### config.mk
export PLATFORM = asap7
export DESIGN_NAME = gpmc_master
export DESIGN_NICKNAME = d
export VERILOG_FILES = /design/src/rtl/gpmc_master.sv
export SDC_FILE = /design/constraint.sdc
export NUM_CORES = 1
export LEC_CHECK = 0
export BUFFER_PORTS_ARGS = -buffer_cell BUFx2_ASAP7_75t_R
export CAP_MARGIN = 20
export CORE_AREA = 1 1 13.1 13.3
export CORNER = TC
export DETAILED_ROUTE_END_ITERATION = 10
export DIE_AREA = 0 0 14.1 14.3
export GPL_ROUTABILITY_DRIVEN = 0
export PLACE_DENSITY = 0.68
export SLEW_MARGIN = 20
export SYNTH_ARGS = -nofsm -noshare
export SYNTH_HDL_FRONTEND = slang
export SYNTH_SLANG_ARGS = --single-unit
### constraint.sdc
# times in ps, capacitances in fF
create_clock -name clk -period 440 [get_ports clk]
set_input_delay 44 -clock clk [delete_from_list [all_inputs] [get_ports clk]]
set_output_delay 44 -clock clk [all_outputs]
set_load 1 [all_outputs]
### src/rtl/gpmc_master.sv
`timescale 1ns/1ps
// -----------------------------------------------------------------------------
// gpmc_master
// GPMC initiator for a 16-bit multiplexed address/data bus. Turns one host
// request at a time into an asynchronous GPMC cycle:
//   IDLE -> ADDR (adv_n low, AD = address) -> DATA (oe_n or we_n low, WAIT
//   stretching) -> HOLD (strobe released, cs_n held) -> TURN (bus released).
// All GPMC outputs are registered, so they change only on the rising edge.
//
// Ports
//   clk, rst                 clock, asynchronous active-high reset
//   req_valid/req_ready      host handshake; req_ready is high only in IDLE
//   req_write/addr/wdata/be_n request fields, captured at acceptance
//   rsp_valid                one-clock completion pulse (first HOLD clock)
//   rsp_rdata                read data, updated only by a successful read
//   rsp_err                  with rsp_valid: cycle aborted by WAIT timeout
//   gpmc_ad_o/ad_oe/ad_i     AD bus output, drive enable, input
//   gpmc_cs_n/adv_n/oe_n/we_n/be_n  bus strobes
//   gpmc_wait                target wait, synchronised by two flops
// -----------------------------------------------------------------------------
module gpmc_master #(
    parameter int unsigned ADV_CYC  = 2,
    parameter int unsigned ACC_CYC  = 4,
    parameter int unsigned HOLD_CYC = 1,
    parameter int unsigned TIMEOUT  = 255,
    parameter bit          WAIT_POL = 1'b1
) (
    input  logic        clk,
    input  logic        rst,
    input  logic        req_valid,
    output logic        req_ready,
    input  logic        req_write,
    input  logic [15:0] req_addr,
    input  logic [15:0] req_wdata,
    input  logic [1:0]  req_be_n,
    output logic        rsp_valid,
    output logic [15:0] rsp_rdata,
    output logic        rsp_err,
    output logic [15:0] gpmc_ad_o,
    output logic        gpmc_ad_oe,
    input  logic [15:0] gpmc_ad_i,
    output logic        gpmc_cs_n,
    output logic        gpmc_adv_n,
    output logic        gpmc_oe_n,
    output logic        gpmc_we_n,
    output logic [1:0]  gpmc_be_n,
    input  logic        gpmc_wait
);

    typedef enum logic [2:0] {
        S_IDLE,
        S_ADDR,
        S_DATA,
        S_HOLD,
        S_TURN
    } state_t;

    typedef struct packed {
        logic        write;
        logic [15:0] addr;
        logic [15:0] wdata;
        logic [1:0]  be_n;
    } req_t;

    typedef struct packed {
        logic        cs_n;
        logic        adv_n;
        logic        oe_n;
        logic        we_n;
        logic        ad_oe;
        logic [15:0] ad_o;
        logic [1:0]  be_n;
    } bus_t;

    // Counter reload values: a phase of N clocks counts N-1 down to 0.
    localparam logic [7:0] ADV_LOAD  = 8'(ADV_CYC - 1);
    localparam logic [7:0] ACC_LOAD  = 8'(ACC_CYC - 1);
    localparam logic [7:0] HOLD_LOAD = 8'(HOLD_CYC - 1);
    localparam logic [8:0] TMO_LIM   = 9'(TIMEOUT);

    localparam bus_t BUS_IDLE = '{cs_n: 1'b1, adv_n: 1'b1, oe_n: 1'b1, we_n: 1'b1,
                                  ad_oe: 1'b0, ad_o: 16'h0000, be_n: 2'b11};

    state_t      state, state_next;
    logic [7:0]  cnt, cnt_next;
    // One bit wider than the counter so TIMEOUT=255 can still be exceeded.
    logic [8:0]  ext_cnt, ext_next;
    req_t        req_q, req_next;
    bus_t        bus_q, bus_next;
    logic        wait_s1, wait_s2, wait_act;
    logic        accept, data_end, abort;

    // Bus levels for a given state; TURN and IDLE both park the bus.
    function automatic bus_t drive(input state_t st, input req_t r);
        bus_t b;
        b = BUS_IDLE;
        case (st)
            S_ADDR: begin
                b.cs_n  = 1'b0;
                b.adv_n = 1'b0;
                b.ad_oe = 1'b1;
                b.ad_o  = r.addr;
                b.be_n  = r.be_n;
            end
            S_DATA: begin
                b.cs_n = 1'b0;
                b.be_n = r.be_n;
                if (r.write) begin
                    b.we_n  = 1'b0;
                    b.ad_oe = 1'b1;
                    b.ad_o  = r.wdata;
                end else begin
                    // AD stays released while the target drives read data.
                    b.oe_n = 1'b0;
                end
            end
            S_HOLD: begin
                b.cs_n = 1'b0;
                b.be_n = r.be_n;
                if (r.write) begin
                    b.ad_oe = 1'b1;
                    b.ad_o  = r.wdata;
                end
            end
            default: b = BUS_IDLE;
        endcase
        return b;
    endfunction

    assign wait_act  = (wait_s2 == WAIT_POL);
    assign req_ready = (state == S_IDLE);

    always_comb begin
        // NOTE: every signal gets a default first so no path leaves it unassigned (no latches).
        state_next = state;
        cnt_next   = (cnt == 8'd0) ? 8'd0 : cnt - 8'd1;
        ext_next   = ext_cnt;
        accept     = 1'b0;
        data_end   = 1'b0;
        abort      = 1'b0;

        case (state)
            S_IDLE: begin
                if (req_valid) begin
                    accept     = 1'b1;
                    state_next = S_ADDR;
                    cnt_next   = ADV_LOAD;
                end
            end
            S_ADDR: begin
                if (cnt == 8'd0) begin
                    state_next = S_DATA;
                    cnt_next   = ACC_LOAD;
                    ext_next   = 9'd0;
                end
            end
            S_DATA: begin
                // Past the minimum access time, WAIT stretches one clock at a time.
                if (cnt == 8'd0) begin
                    if (!wait_act) begin
                        data_end   = 1'b1;
                        state_next = S_HOLD;
                        cnt_next   = HOLD_LOAD;
                    end else if (ext_cnt > TMO_LIM) begin
                        data_end   = 1'b1;
                        abort      = 1'b1;
                        state_next = S_HOLD;
                        cnt_next   = HOLD_LOAD;
                    end else begin
                        ext_next = ext_cnt + 9'd1;
                    end
                end
            end
            S_HOLD: begin
                if (cnt == 8'd0) begin
                    state_next = S_TURN;
                end
            end
            S_TURN: begin
                state_next = S_IDLE;
            end
            default: begin
                state_next = S_IDLE;
            end
        endcase

        req_next = req_q;
        if (accept) begin
            req_next = '{write: req_write, addr: req_addr, wdata: req_wdata, be_n: req_be_n};
        end

        // Outputs are decoded from the next state and registered with it.
        bus_next = drive(state_next, req_next);
    end

    always_ff @(posedge clk or posedge rst) begin
        if (rst) begin
            state     <= S_IDLE;
            cnt       <= 8'd0;
            ext_cnt   <= 9'd0;
            req_q     <= '0;
            bus_q     <= BUS_IDLE;
            wait_s1   <= ~WAIT_POL;
            wait_s2   <= ~WAIT_POL;
            rsp_valid <= 1'b0;
            rsp_err   <= 1'b0;
            rsp_rdata <= 16'h0000;
        end else begin
            // NOTE: non-blocking assignments so every register samples pre-edge values.
            state     <= state_next;
            cnt       <= cnt_next;
            ext_cnt   <= ext_next;
            req_q     <= req_next;
            bus_q     <= bus_next;
            wait_s1   <= gpmc_wait;
            wait_s2   <= wait_s1;
            rsp_valid <= data_end;
            rsp_err   <= abort;
            if (data_end && !abort && !req_q.write) begin
                rsp_rdata <= gpmc_ad_i;
            end
        end
    end

    assign gpmc_cs_n  = bus_q.cs_n;
    assign gpmc_adv_n = bus_q.adv_n;
    assign gpmc_oe_n  = bus_q.oe_n;
    assign gpmc_we_n  = bus_q.we_n;
    assign gpmc_ad_oe = bus_q.ad_oe;
    assign gpmc_ad_o  = bus_q.ad_o;
    assign gpmc_be_n  = bus_q.be_n;

endmodule

==> impl_results.md, run 1 <==
- Yosys warns: 1
- Worst Path Max Fanout: 42
- Status: finished clean
- TritonRoute pass-1 iters: 2
- Total grt overflow: 0
- Largest net degree at the start of global routing: a little under 60
- Flop-to-flop setup slack: 121 ps
- TritonCTS clock tree: done
- Slew HR: 40.97%
- Top cells by area, synth: DFFASRHQNx1 58%, NOR2x1 5.0%, INVx1 4.3%
- DR DRC count: 0
- Fmax: 3138 MHz
- GR Layer Usage M3: 14.81%
- Final HPWL DP: 849.4 um
- Power density cells: 12080 nW/um^2
- Yosys cell types: 33
- Final setup TNS: 0 ps
- Finished Cell Area: 81.66 um^2
- Number of global-route vias before repair: 4253
- Final Hold Vio Count: 0
- Complex-gate fraction of the synthesized area: 16.43%
- Mapped Cells: 392
- GR Layer Usage M2: ~17%
- Initial Util: between 40% and 50%
- Yosys top cell area share: 57.67%
- WL per Instance: 1.667 um
- Synth area leader: DFFASRHQNx1
- Seq/Total Area, Yosys: 57.67%
- Non-Filler Instances: between 700 and 800
- Worst setup EP type: register
- Ys flop type: DFFASRHQNx1
- Max-cap viol count: 0
- Post-Syn Area per Cell: 0.1643 um^2
- XOR/XNOR Fraction of Synth Area: 1.494%
- Initial DRC count: 147
- Crit path to: gpmc_ad_o[9]
- PostCTS Resize Cnt: 0
- Std cell rows: between 40 and 50
- Reg-to-reg critical path endpoint: gpmc_ad_o[9]
- RSZ-0062 raised after global routing: false
- Worst-Margin Slew: 188.9 ps
- Category of the most critical setup path: register to register
- Simple-Gate Fraction of Synth Area: 16.03%
- CTS Sinks: 98
- Origin of the critical flop-to-flop path: state[0]
- Final net count: 687
- WP depth: 5
- Top-count cell post-synth: DFFASRHQNx1
- GR peak layer: M2
- Placed Area: 76.06 um^2
- Top Ports: 97
- Clock Path Buffers: 2
- Root buffer cell: BUFx4
- Peak supply drop: 2945 uV
- Core area: 146.3 um^2
- Post-Syn Area: 64.41 um^2
- I/O Buffers: 96
- Clock-pin slew on the worst setup and hold paths: slightly below 30 ps
- Reg2reg path depth: 5
- TritonCTS Buffers: 9
- CP Cell Sequence: AND4x2 > BUFx3 > NOR2x1 > AO21x1 > AO32x1
- Crit path buf inv count: 1
- Post-route ant nets: 0
- Critical Path Start: state[0]
- Later-pin clock latency in the skew report: 67 ps
- Die X: 14.10 um
- Antenna Cells: 0
- Routed vias/inst: 6.150
- Synth-to-Final Area Change: 26.78%
- Die Ht: 14.30 um
- DIE AREA: 201.6 um^2
- First-pass GRT wire length: 1988 um
- Largest family of logic cells by synthesized area: compound AO/OA/AOI/OAI gates
- CP required: 501 ps
- Largest delay share family, worst path: flip-flops
- Min Tclk post-route: approximately 320 ps
- GR Util All Layers: 7.644%
- Ys async rst share: 100.0%
- Htree depth: 3
- Synth Register Bits: 98
- Highest cell delay on the worst timing path: 90 ps
- Placed cells: 660
- Leakage: around 52 nW
- Total power: around 990 uW
- Slew Limit Fails: 0
- Adder-cell area share of the yosys netlist: 0%
- Clock skew: 4.521 ps
- Period Utilization, post-route: roughly 72%
- CP max stage cell: DFFASRHQNx1
- Element type at the critical path start: register
- Via count: 4471
- Worst Hold Class: input pin to async pin
- GRT M4 Usage: 2.216%
- Final setup fails: 0
- Drt total wl: 1212 um
- Layout cell share with drive strength beyond 1: a little under two fifths
- Critical path arrival: between 300 and 400 ps
- Synth cell count leaders: 98 x DFFASRHQNx1, 63 x INVx1, 37 x NOR2x1
## cell families after synthesis
logic type / count (synthesis)
AOI/OAI and AO/OA: 97
xor gates and xnor gates: 6
buffers and inverters: 82
DFF: 98
other: 1
and+or+nand+nor: 108
## routing by layer
metal | vias to the layer above | wire length, um
M7 | - | 0
M6 | 0 | 0
M5 | 0 | 72
M4 | 71 | 121
M3 | 299 | 591
M2 | 2410 | 425
M1 | 1691 | -
## through the flow
step | util (%) | hold slack [ps] | setup WS, ps
floorplan | - | 33.62 | 13.60
global placement | 51.99 | 47.00 | 137.6
detailed placement | 51.99 | 47.79 | 132.2
CTS | 55.81 | 3.140 | 128.1
global route | 55.81 | 1.577 | 110.3
finish | 55.81 | 2.868 | 121.4
## how the worst min path moves through the flow
| stage | start | to | slack (ps) |
|---|---|---|---|
| after global routing | req_valid | cnt[5] | 2 |
| after detailed placement | wait_s1 | wait_act | 48 |
| after CTS | req_valid | cnt[5] | 3 |
| after global placement | wait_s1 | wait_act | 47 |
| after floorplan | gpmc_wait | wait_s1 | 34 |
| final | rst | rsp_rdata[4] | 3 |
## power by group
| group | internal, mW | switching [mW] |
|---|---|---|
| clock network | 0.0687 | 0.0898 |
| registers | 0.362 | 0.0507 |
| logic | 0.209 | 0.206 |
| total | 0.640 | 0.346 |
## sequential cells by signal, summed over array words and instances, names as in the netlist, 2 cells and up
name       count
gpmc_be_n      2
req_q         35
ext_cnt        9
cnt            8
gpmc_ad_o     16
rsp_rdata     16
state          3
## final cells by class
class                      count  area (um^2)
clock buffer                  12        1.502
clock inverter                 4       0.3791
fill                         799        64.65
inverter                      63        2.785
multi-input combinational    211        21.87
sequential                    98        37.15
tap                           90        2.624
tie                           98        4.287
timing repair buffer         151        11.07
## placed cells by master (no fill, tap or decap), drive strengths merged, types with 4 or more instances in the layout
cell / instances
AND2: 10
AND3: 8
AND4: 4
AND5: 4
AO21: 37
AO221: 4
AO32: 20
BUF: 163
DFFASRHQN: 98
INV: 67
NAND2: 9
NOR2: 37
OA21: 23
OAI21: 4
OR2: 19
OR3: 5
OR4: 8
TIEHI: 98
XNOR2: 6
## repair_timing
item / CTS / global route
setup buffers: 0 / 0
endpoints found under the hold margin: 50 / 0
hold buffers: 51 / 0
setup endpoints to repair: 0 / 0
Power figures use the tool's default switching activity.
==> run 2: changes to the inputs <==
- PLACE_DENSITY: 0.68 -> 0.7
- clock period: 440 -> 260 ps (I/O delays scaled with it)
==> run 2 against run 1 <==
  * Final area grew 10%
  * The flow now finishes with violations (negative setup slack)
  * Non-clock buffer count is 91 higher
  * Sequential cell count unchanged
  * Wire length rose by 13%
  * Worst hold slack lost 1.3 ps
  * Sequential share of layout area shrank 4.3 points
==> impl_results.md, run 2 (same netlist as run 1, synthesis figures left out) <==
- Synth-to-Final Area Change: 39.86% (was 26.78%)
- RSZ-0062 raised after global routing: true (was false)
- WL per Instance: 1.665 um (was 1.667 um)
- Flop-to-flop setup slack: -0.5 ps (was 121 ps)
- Largest net degree at the start of global routing: 43 (was 58)
- Most frequent cells in the layout: 202 x BUFx2, 98 x DFFASRHQNx1, 98 x TIEHIx1 (was 147 x BUFx2, 98 x DFFASRHQNx1, 98 x TIEHIx1)
- Via count: 5005 (was 4471)
- Power density cells: 19950 nW/um^2 (was 12080 nW/um^2)
- Final net count: 780 (was 687)
- Worst setup EP type: register (unchanged)
- Slew HR: 57.33% (was 40.97%)
- Worst Path Max Fanout: 9 (was 42)
- Final Hold Vio Count: 0 (unchanged)
- Initial DRC count: 166 (was 147)
- Drt total wl: 1364 um (was 1212 um)
- Clock Path Buffers: 2 (unchanged)
- Top Ports: 97 (unchanged)
- Critical path arrival: 321 ps (was 380 ps)
- Total grt overflow: 0 (unchanged)
- Period Utilization, post-route: 100.2% (was 72.42%)
- GR Util All Layers: 8.151% (was 7.644%)
- Violated checks: negative setup slack
- Htree depth: 3 (unchanged)
- Most common cell after layout, fill and taps aside: BUFx2 (unchanged)
- Root buffer cell: BUFx4 (unchanged)
- Largest register FFs: 35 (unchanged)
- Number of global-route vias before repair: 4790 (was 4253)
- Layout cell share with drive strength beyond 1: 46.64% (was 38.30%)
- TritonCTS clock tree: done (unchanged)
- Core area: 146.3 um^2 (unchanged)
- Leakage: 62.72 nW (was 51.90 nW)
- Die X: 14.10 um (unchanged)
- Clock skew: 4.991 ps (was 4.521 ps)
- Routed vias/inst: 6.111 (was 6.150)
- Element type at the critical path start: register (unchanged)
- Biggest register: req_q (unchanged)
- I/O Buffers: 96 (unchanged)
- TritonRoute pass-1 iters: 4 (was 2)
- TritonCTS Buffers: 9 (unchanged)
- Fill count: 695 (was 799)
- Worst-Margin Slew: 136.6 ps (was 188.9 ps)
- Min Tclk post-route: 260.5 ps (was 318.6 ps)
- Peak supply drop: 5622 uV (was 2945 uV)
- Placement Setup Slack: -3.851 ps (was 132.2 ps)
- Initial Util: 44.03% (unchanged)
- Worst Hold Class: input pin to async pin (unchanged)
- Std cell rows: 45 (unchanged)
- Later-pin clock latency in the skew report: 66 ps (was 67 ps)
- Final HPWL DP: 904.1 um (was 849.4 um)
- CP required: 321 ps (was 501 ps)
- Final hold slack: 1.558 ps (was 2.868 ps)
- Status: finished with violations (was finished clean)
- Reg-to-reg critical path endpoint: gpmc_ad_o[2] (was gpmc_ad_o[9])
- Slew Limit Fails: 0 (unchanged)
- Die Ht: 14.30 um (unchanged)
- Max-cap viol count: 0 (unchanged)
- Clock-pin slew on the worst setup and hold paths: 29 ps (about the same)
- Total power: 1.797 mW (was 986.2 uW)
- Origin of the critical flop-to-flop path: cnt[4] (was state[0])
- CTS Sinks: 98 (unchanged)
- DR DRC count: 0 (unchanged)
- Category of the most critical setup path: register to register (unchanged)
- Setup slack after layout: -0.4613 ps (was 121.4 ps)
- Post-route ant nets: 0 (unchanged)
- First-pass GRT wire length: 2136 um (was 1988 um)
- DIE AREA: 201.6 um^2 (unchanged)
- Final setup fails: 1 (was 0)
- Antenna Cells: 0 (unchanged)
- Reg2reg path depth: 4 (was 5)
- Fmax: 3839 MHz (was 3138 MHz)
-- run 2: worst max path at each step --
stage | startpoint | end | slack [ps] | depth (start not counted)
finish | cnt[4] | gpmc_ad_o[2] | -0.5 | 4
global route | cnt[4] | gpmc_ad_o[13] | -3 | 5
CTS | cnt[0] | rsp_rdata[6] | -2 | 4
detailed placement | cnt[4] | gpmc_ad_o[9] | -4 | 4
global placement | cnt[3] | gpmc_ad_o[1] | 3 | 4
floorplan | cnt[0] | gpmc_ad_o[10] | -8 | 5
-- run 2: metrics by stage --
stage	std cells	cell area (um^2)	util, %	setup TNS, ps
floorplan	489	68.80	-	-61.25
global placement	689	78.95	53.96	0
detailed placement	689	78.95	53.96	-30.82
CTS	810	88.91	60.77	-14.06
global route	819	90.09	61.57	-34.04
finish	819	90.09	61.57	-0.4613
-- run 2: worst max-delay path: stages (launching register included) --
cell and delay, ps:
DFFASRHQNx1 66, AND5x2 60, AND3x4 38, XNOR2x2 51
AO32x1 36
-- run 2: metal layers --
layer  up-vias  track usage [%]  wire length, um
M1        1881                -                -
M2        2708            17.30              472
M3         345            16.67              683
M4          71            2.496              140
M5           0            3.437               67
M6           0                0                0
M7           -                0                0
-- run 2: area by class of cell --
class                           count  area [um^2]  share of cell area, %
Sequential cell                    98        37.15                  41.24
Multi-Input combinational cell    213        22.56                  25.04
Timing Repair Buffer              242        18.75                  20.81
Tie cell                           98        4.287                  4.758
Inverter                           63        2.799                  3.107
Tap cell                           90        2.624                  2.913
Clock buffer                       11        1.327                  1.473
Clock inverter                      4       0.5978                 0.6635
-- run 2: timing repair --
action | in CTS | in global routing
gates resized for setup | 7 | 3
cloned | 0 | 2
hold buffers | 106 | 0
endpoints found under the hold margin | 102 | 0
pin swaps | 4 | 14
setup buffers | 0 | 7
endpoints found under the setup margin | 33 | 35
-- run 2: power by group --
part / switching (mW) / internal [mW]
Clock: 0.151 / 0.104
Combinational: 0.409 / 0.450
Sequential: 0.0680 / 0.615
Total: 0.628 / 1.17
==> run 3: changes to the inputs <==
- CELL_PAD_IN_SITES_DETAIL_PLACEMENT: not set -> 1
- CELL_PAD_IN_SITES_GLOBAL_PLACEMENT: not set -> 2
- CORE_AREA: 1 1 13.1 13.3 -> 1 1 14.7 14.9
- DIE_AREA: 0 0 14.1 14.3 -> 0 0 15.7 15.9
- PLACE_DENSITY: 0.7 -> not set
- PLACE_DENSITY_LB_ADDON: not set -> 0.1
==> run 3 against run 2 <==
  * The flow now finishes without violations
  * Global-route usage fell by 0.90 points
  * Fmax up 0.21%
  * Worst hold slack improved by 1.8 ps
  * Die area grew 24%
  * Register-to-register slack about the same
  * Combinational power fell by 1%
  * Sequential cell count did not move
  * Count of clock-buffer cells in the layout up 1
  * Non-clock buffer count up 2
  * Final cell count is 1.5% higher
  * Clock power fell by 5%
  * Final area decreased by 0.40%
==> impl_results.md, run 3 (same netlist as run 1, synthesis figures left out) <==
- Status: finished clean (was finished with violations)
- Slew Limit Fails: 0 (unchanged)
- Largest net degree at the start of global routing: 39 (was 43)
- Post-route ant nets: 0 (unchanged)
- Drt total wl: 1426 um (was 1364 um)
- Via count: 4816 (was 5005)
- Hold endpoint: cnt[5]
- Top Ports: 97 (unchanged)
- CTS Sinks: 98 (unchanged)
- Initial DRC count: 130 (was 166)
- Reg2reg path depth: 4 (unchanged)
- Final setup fails: 0 (was 1)
- Worst-Margin Slew: 120.8 ps (was 136.6 ps)
- Worst Path Max Fanout: 18 (was 9)
- GR Util All Layers: 7.250% (was 8.151%)
- Die X: 15.70 um (was 14.10 um)
- Clock Path Buffers: 2 (unchanged)
- I/O Buffers: 96 (unchanged)
- Biggest register: req_q (unchanged)
- Antenna Cells: 0 (unchanged)
- Std cell rows: 51 (was 45)
- Number of global-route vias before repair: 5011 (was 4790)
- Final HPWL DP: 979.2 um (was 904.1 um)
- Final hold slack: 3.384 ps (was 1.558 ps)
- RSZ-0062 raised after global routing: true (unchanged)
- M3 Routed Length: 706 um (was 683 um)
- TritonCTS clock tree: done (unchanged)
- Leakage: 62.12 nW (was 62.72 nW)
- Max-cap viol count: 0 (unchanged)
- Synth-to-Final Area Change: 39.29% (was 39.86%)
- Critical path arrival: 321 ps (about the same)
- Non-Filler Instances: 831 (was 819)
- Clock skew: 4.156 ps (was 4.991 ps)
- Layout cell share with drive strength beyond 1: 46.23% (was 46.64%)
- Root buffer cell: BUFx4 (unchanged)
- Fmax: 3847 MHz (was 3839 MHz)
- Htree depth: 3 (unchanged)
- Later-pin clock latency in the skew report: 66 ps (about the same)
- Min Tclk post-route: 259.9 ps (was 260.5 ps)
- Element type at the critical path start: register (unchanged)
- Wl on M2: 593 um (was 472 um)
- M4 routed WL: 73 um (was 140 um)
- WL per Instance: 1.716 um (was 1.665 um)
- Clock-pin slew on the worst setup and hold paths: 28 ps (was 29 ps)
- Most common cell after layout, fill and taps aside: BUFx2 (unchanged)
- TritonCTS Buffers: 9 (unchanged)
- Die Ht: 15.90 um (was 14.30 um)
- Most frequent cells in the layout: 204 x BUFx2, 98 x DFFASRHQNx1, 98 x TIEHIx1 (was 202 x BUFx2, 98 x DFFASRHQNx1, 98 x TIEHIx1)
- Power density cells: 19750 nW/um^2 (was 19950 nW/um^2)
- Period Utilization, post-route: 99.97% (was 100.2%)
- Category of the most critical setup path: register to register (unchanged)
- DR DRC count: 0 (unchanged)
- Initial Util: 34.24% (was 44.03%)
- Flop-to-flop setup slack: 0.08 ps (was -0.5 ps)
- DIE AREA: 249.6 um^2 (was 201.6 um^2)
- First-pass GRT wire length: 2344 um (was 2136 um)
- Final net count: 780 (unchanged)
- TritonRoute pass-1 iters: 4 (unchanged)
- Worst Hold Depth: 4
- Worst Hold Class: input pin to register (was input pin to async pin)
- Peak supply drop: 5650 uV (was 5622 uV)
- Final Hold Vio Count: 0 (unchanged)
- Placed cells: 704 (was 689)
- Origin of the critical flop-to-flop path: cnt[4] (unchanged)
- Slew HR: 62.24% (was 57.33%)
- Core area: 188.1 um^2 (was 146.3 um^2)
- Worst setup EP type: register (unchanged)
- Hold Crit Start: req_valid
- Reg-to-reg critical path endpoint: gpmc_ad_o[7] (was gpmc_ad_o[2])
- Total grt overflow: 0 (unchanged)
- CP required: 321 ps (about the same)
- Largest register FFs: 35 (unchanged)
- Routed vias/inst: 5.795 (was 6.111)
[run 3: changes by cell type in the layout (fill, tap and decap cells not counted), sizes merged]
cell and change:
XNOR2 -1, BUF +3, AND5 -1, CKINVDC -1
[run 3: final cells by class]
type                            count  area (um^2)
Sequential cell                    98        37.15
Clock inverter                      3       0.2916
Tie cell                           98        4.287
Multi-Input combinational cell    211        22.05
Timing Repair Buffer              244        18.92
Clock buffer                       12        1.268
Tap cell                          102        2.974
Fill cell                        1273        98.40
Inverter                           63        2.785
[run 3: worst max-delay path, cell delays in order (launching register included)]
cell and delay (ps):
DFFASRHQNx1 67, AND5x2 54, AND3x1 33, XNOR2x2 59
AO32x1 39
[run 3: per-stage QoR]
stage | utilization, % | setup WS [ps] | TNS [ps] | power (mW) | area, um^2
after global routing | 47.69 | -6.467 | -166.6 | 1.847 | 89.73
after CTS | 47.35 | -0.8478 | -6.854 | 1.769 | 89.07
after detailed placement | 42.32 | -1.839 | -7.269 | 1.499 | 79.62
after global placement | 42.32 | 2.050 | 0 | 1.489 | 79.62
after floorplan | - | -7.564 | -61.25 | 1.306 | 68.80
final | 47.69 | 0.08332 | 0 | 1.772 | 89.73
[run 3: layer usage]
metal / share of wire (%) / track usage [%] / vias to the layer above
M3: 50 / 14.91 / 182
M6: 0 / 0 / 0
M5: 3.6 / 2.567 / 0
M4: 5.1 / 1.838 / 62
M2: 42 / 16.08 / 2696
M7: 0 / 0 / -
M1: - / - / 1876
[run 3: where the power goes]
group	internal [mW]	total, mW	switching [mW]	leakage (nW)
combinational	0.450	0.849	0.398	44.3
clock	0.0928	0.242	0.149	1.88
sequential	0.616	0.682	0.0662	15.9
[run 3: repair_timing]
action / 4_1_cts / 5_1_grt
setup buffers: 1 / 4
hold buffers: 107 / 0
pin swaps: 13 / 17
endpoints found under the hold margin: 97 / 0
gates resized for setup: 0 / 6
endpoints found under the setup margin: 18 / 36
gates cloned: 0 / 0
[run 3: worst max path at each step]
| stage | startpoint | to | slack [ps] |
|---|---|---|---|
| detailed placement | cnt[4] | gpmc_ad_o[10] | -2 |
| CTS | cnt[4] | gpmc_ad_o[7] | -0.8 |
| floorplan | cnt[0] | gpmc_ad_o[10] | -8 |
| finish | cnt[4] | gpmc_ad_o[7] | 0.08 |
| global placement | cnt[3] | gpmc_ad_o[8] | 2 |
| global route | cnt[0] | gpmc_ad_o[1] | -6 |
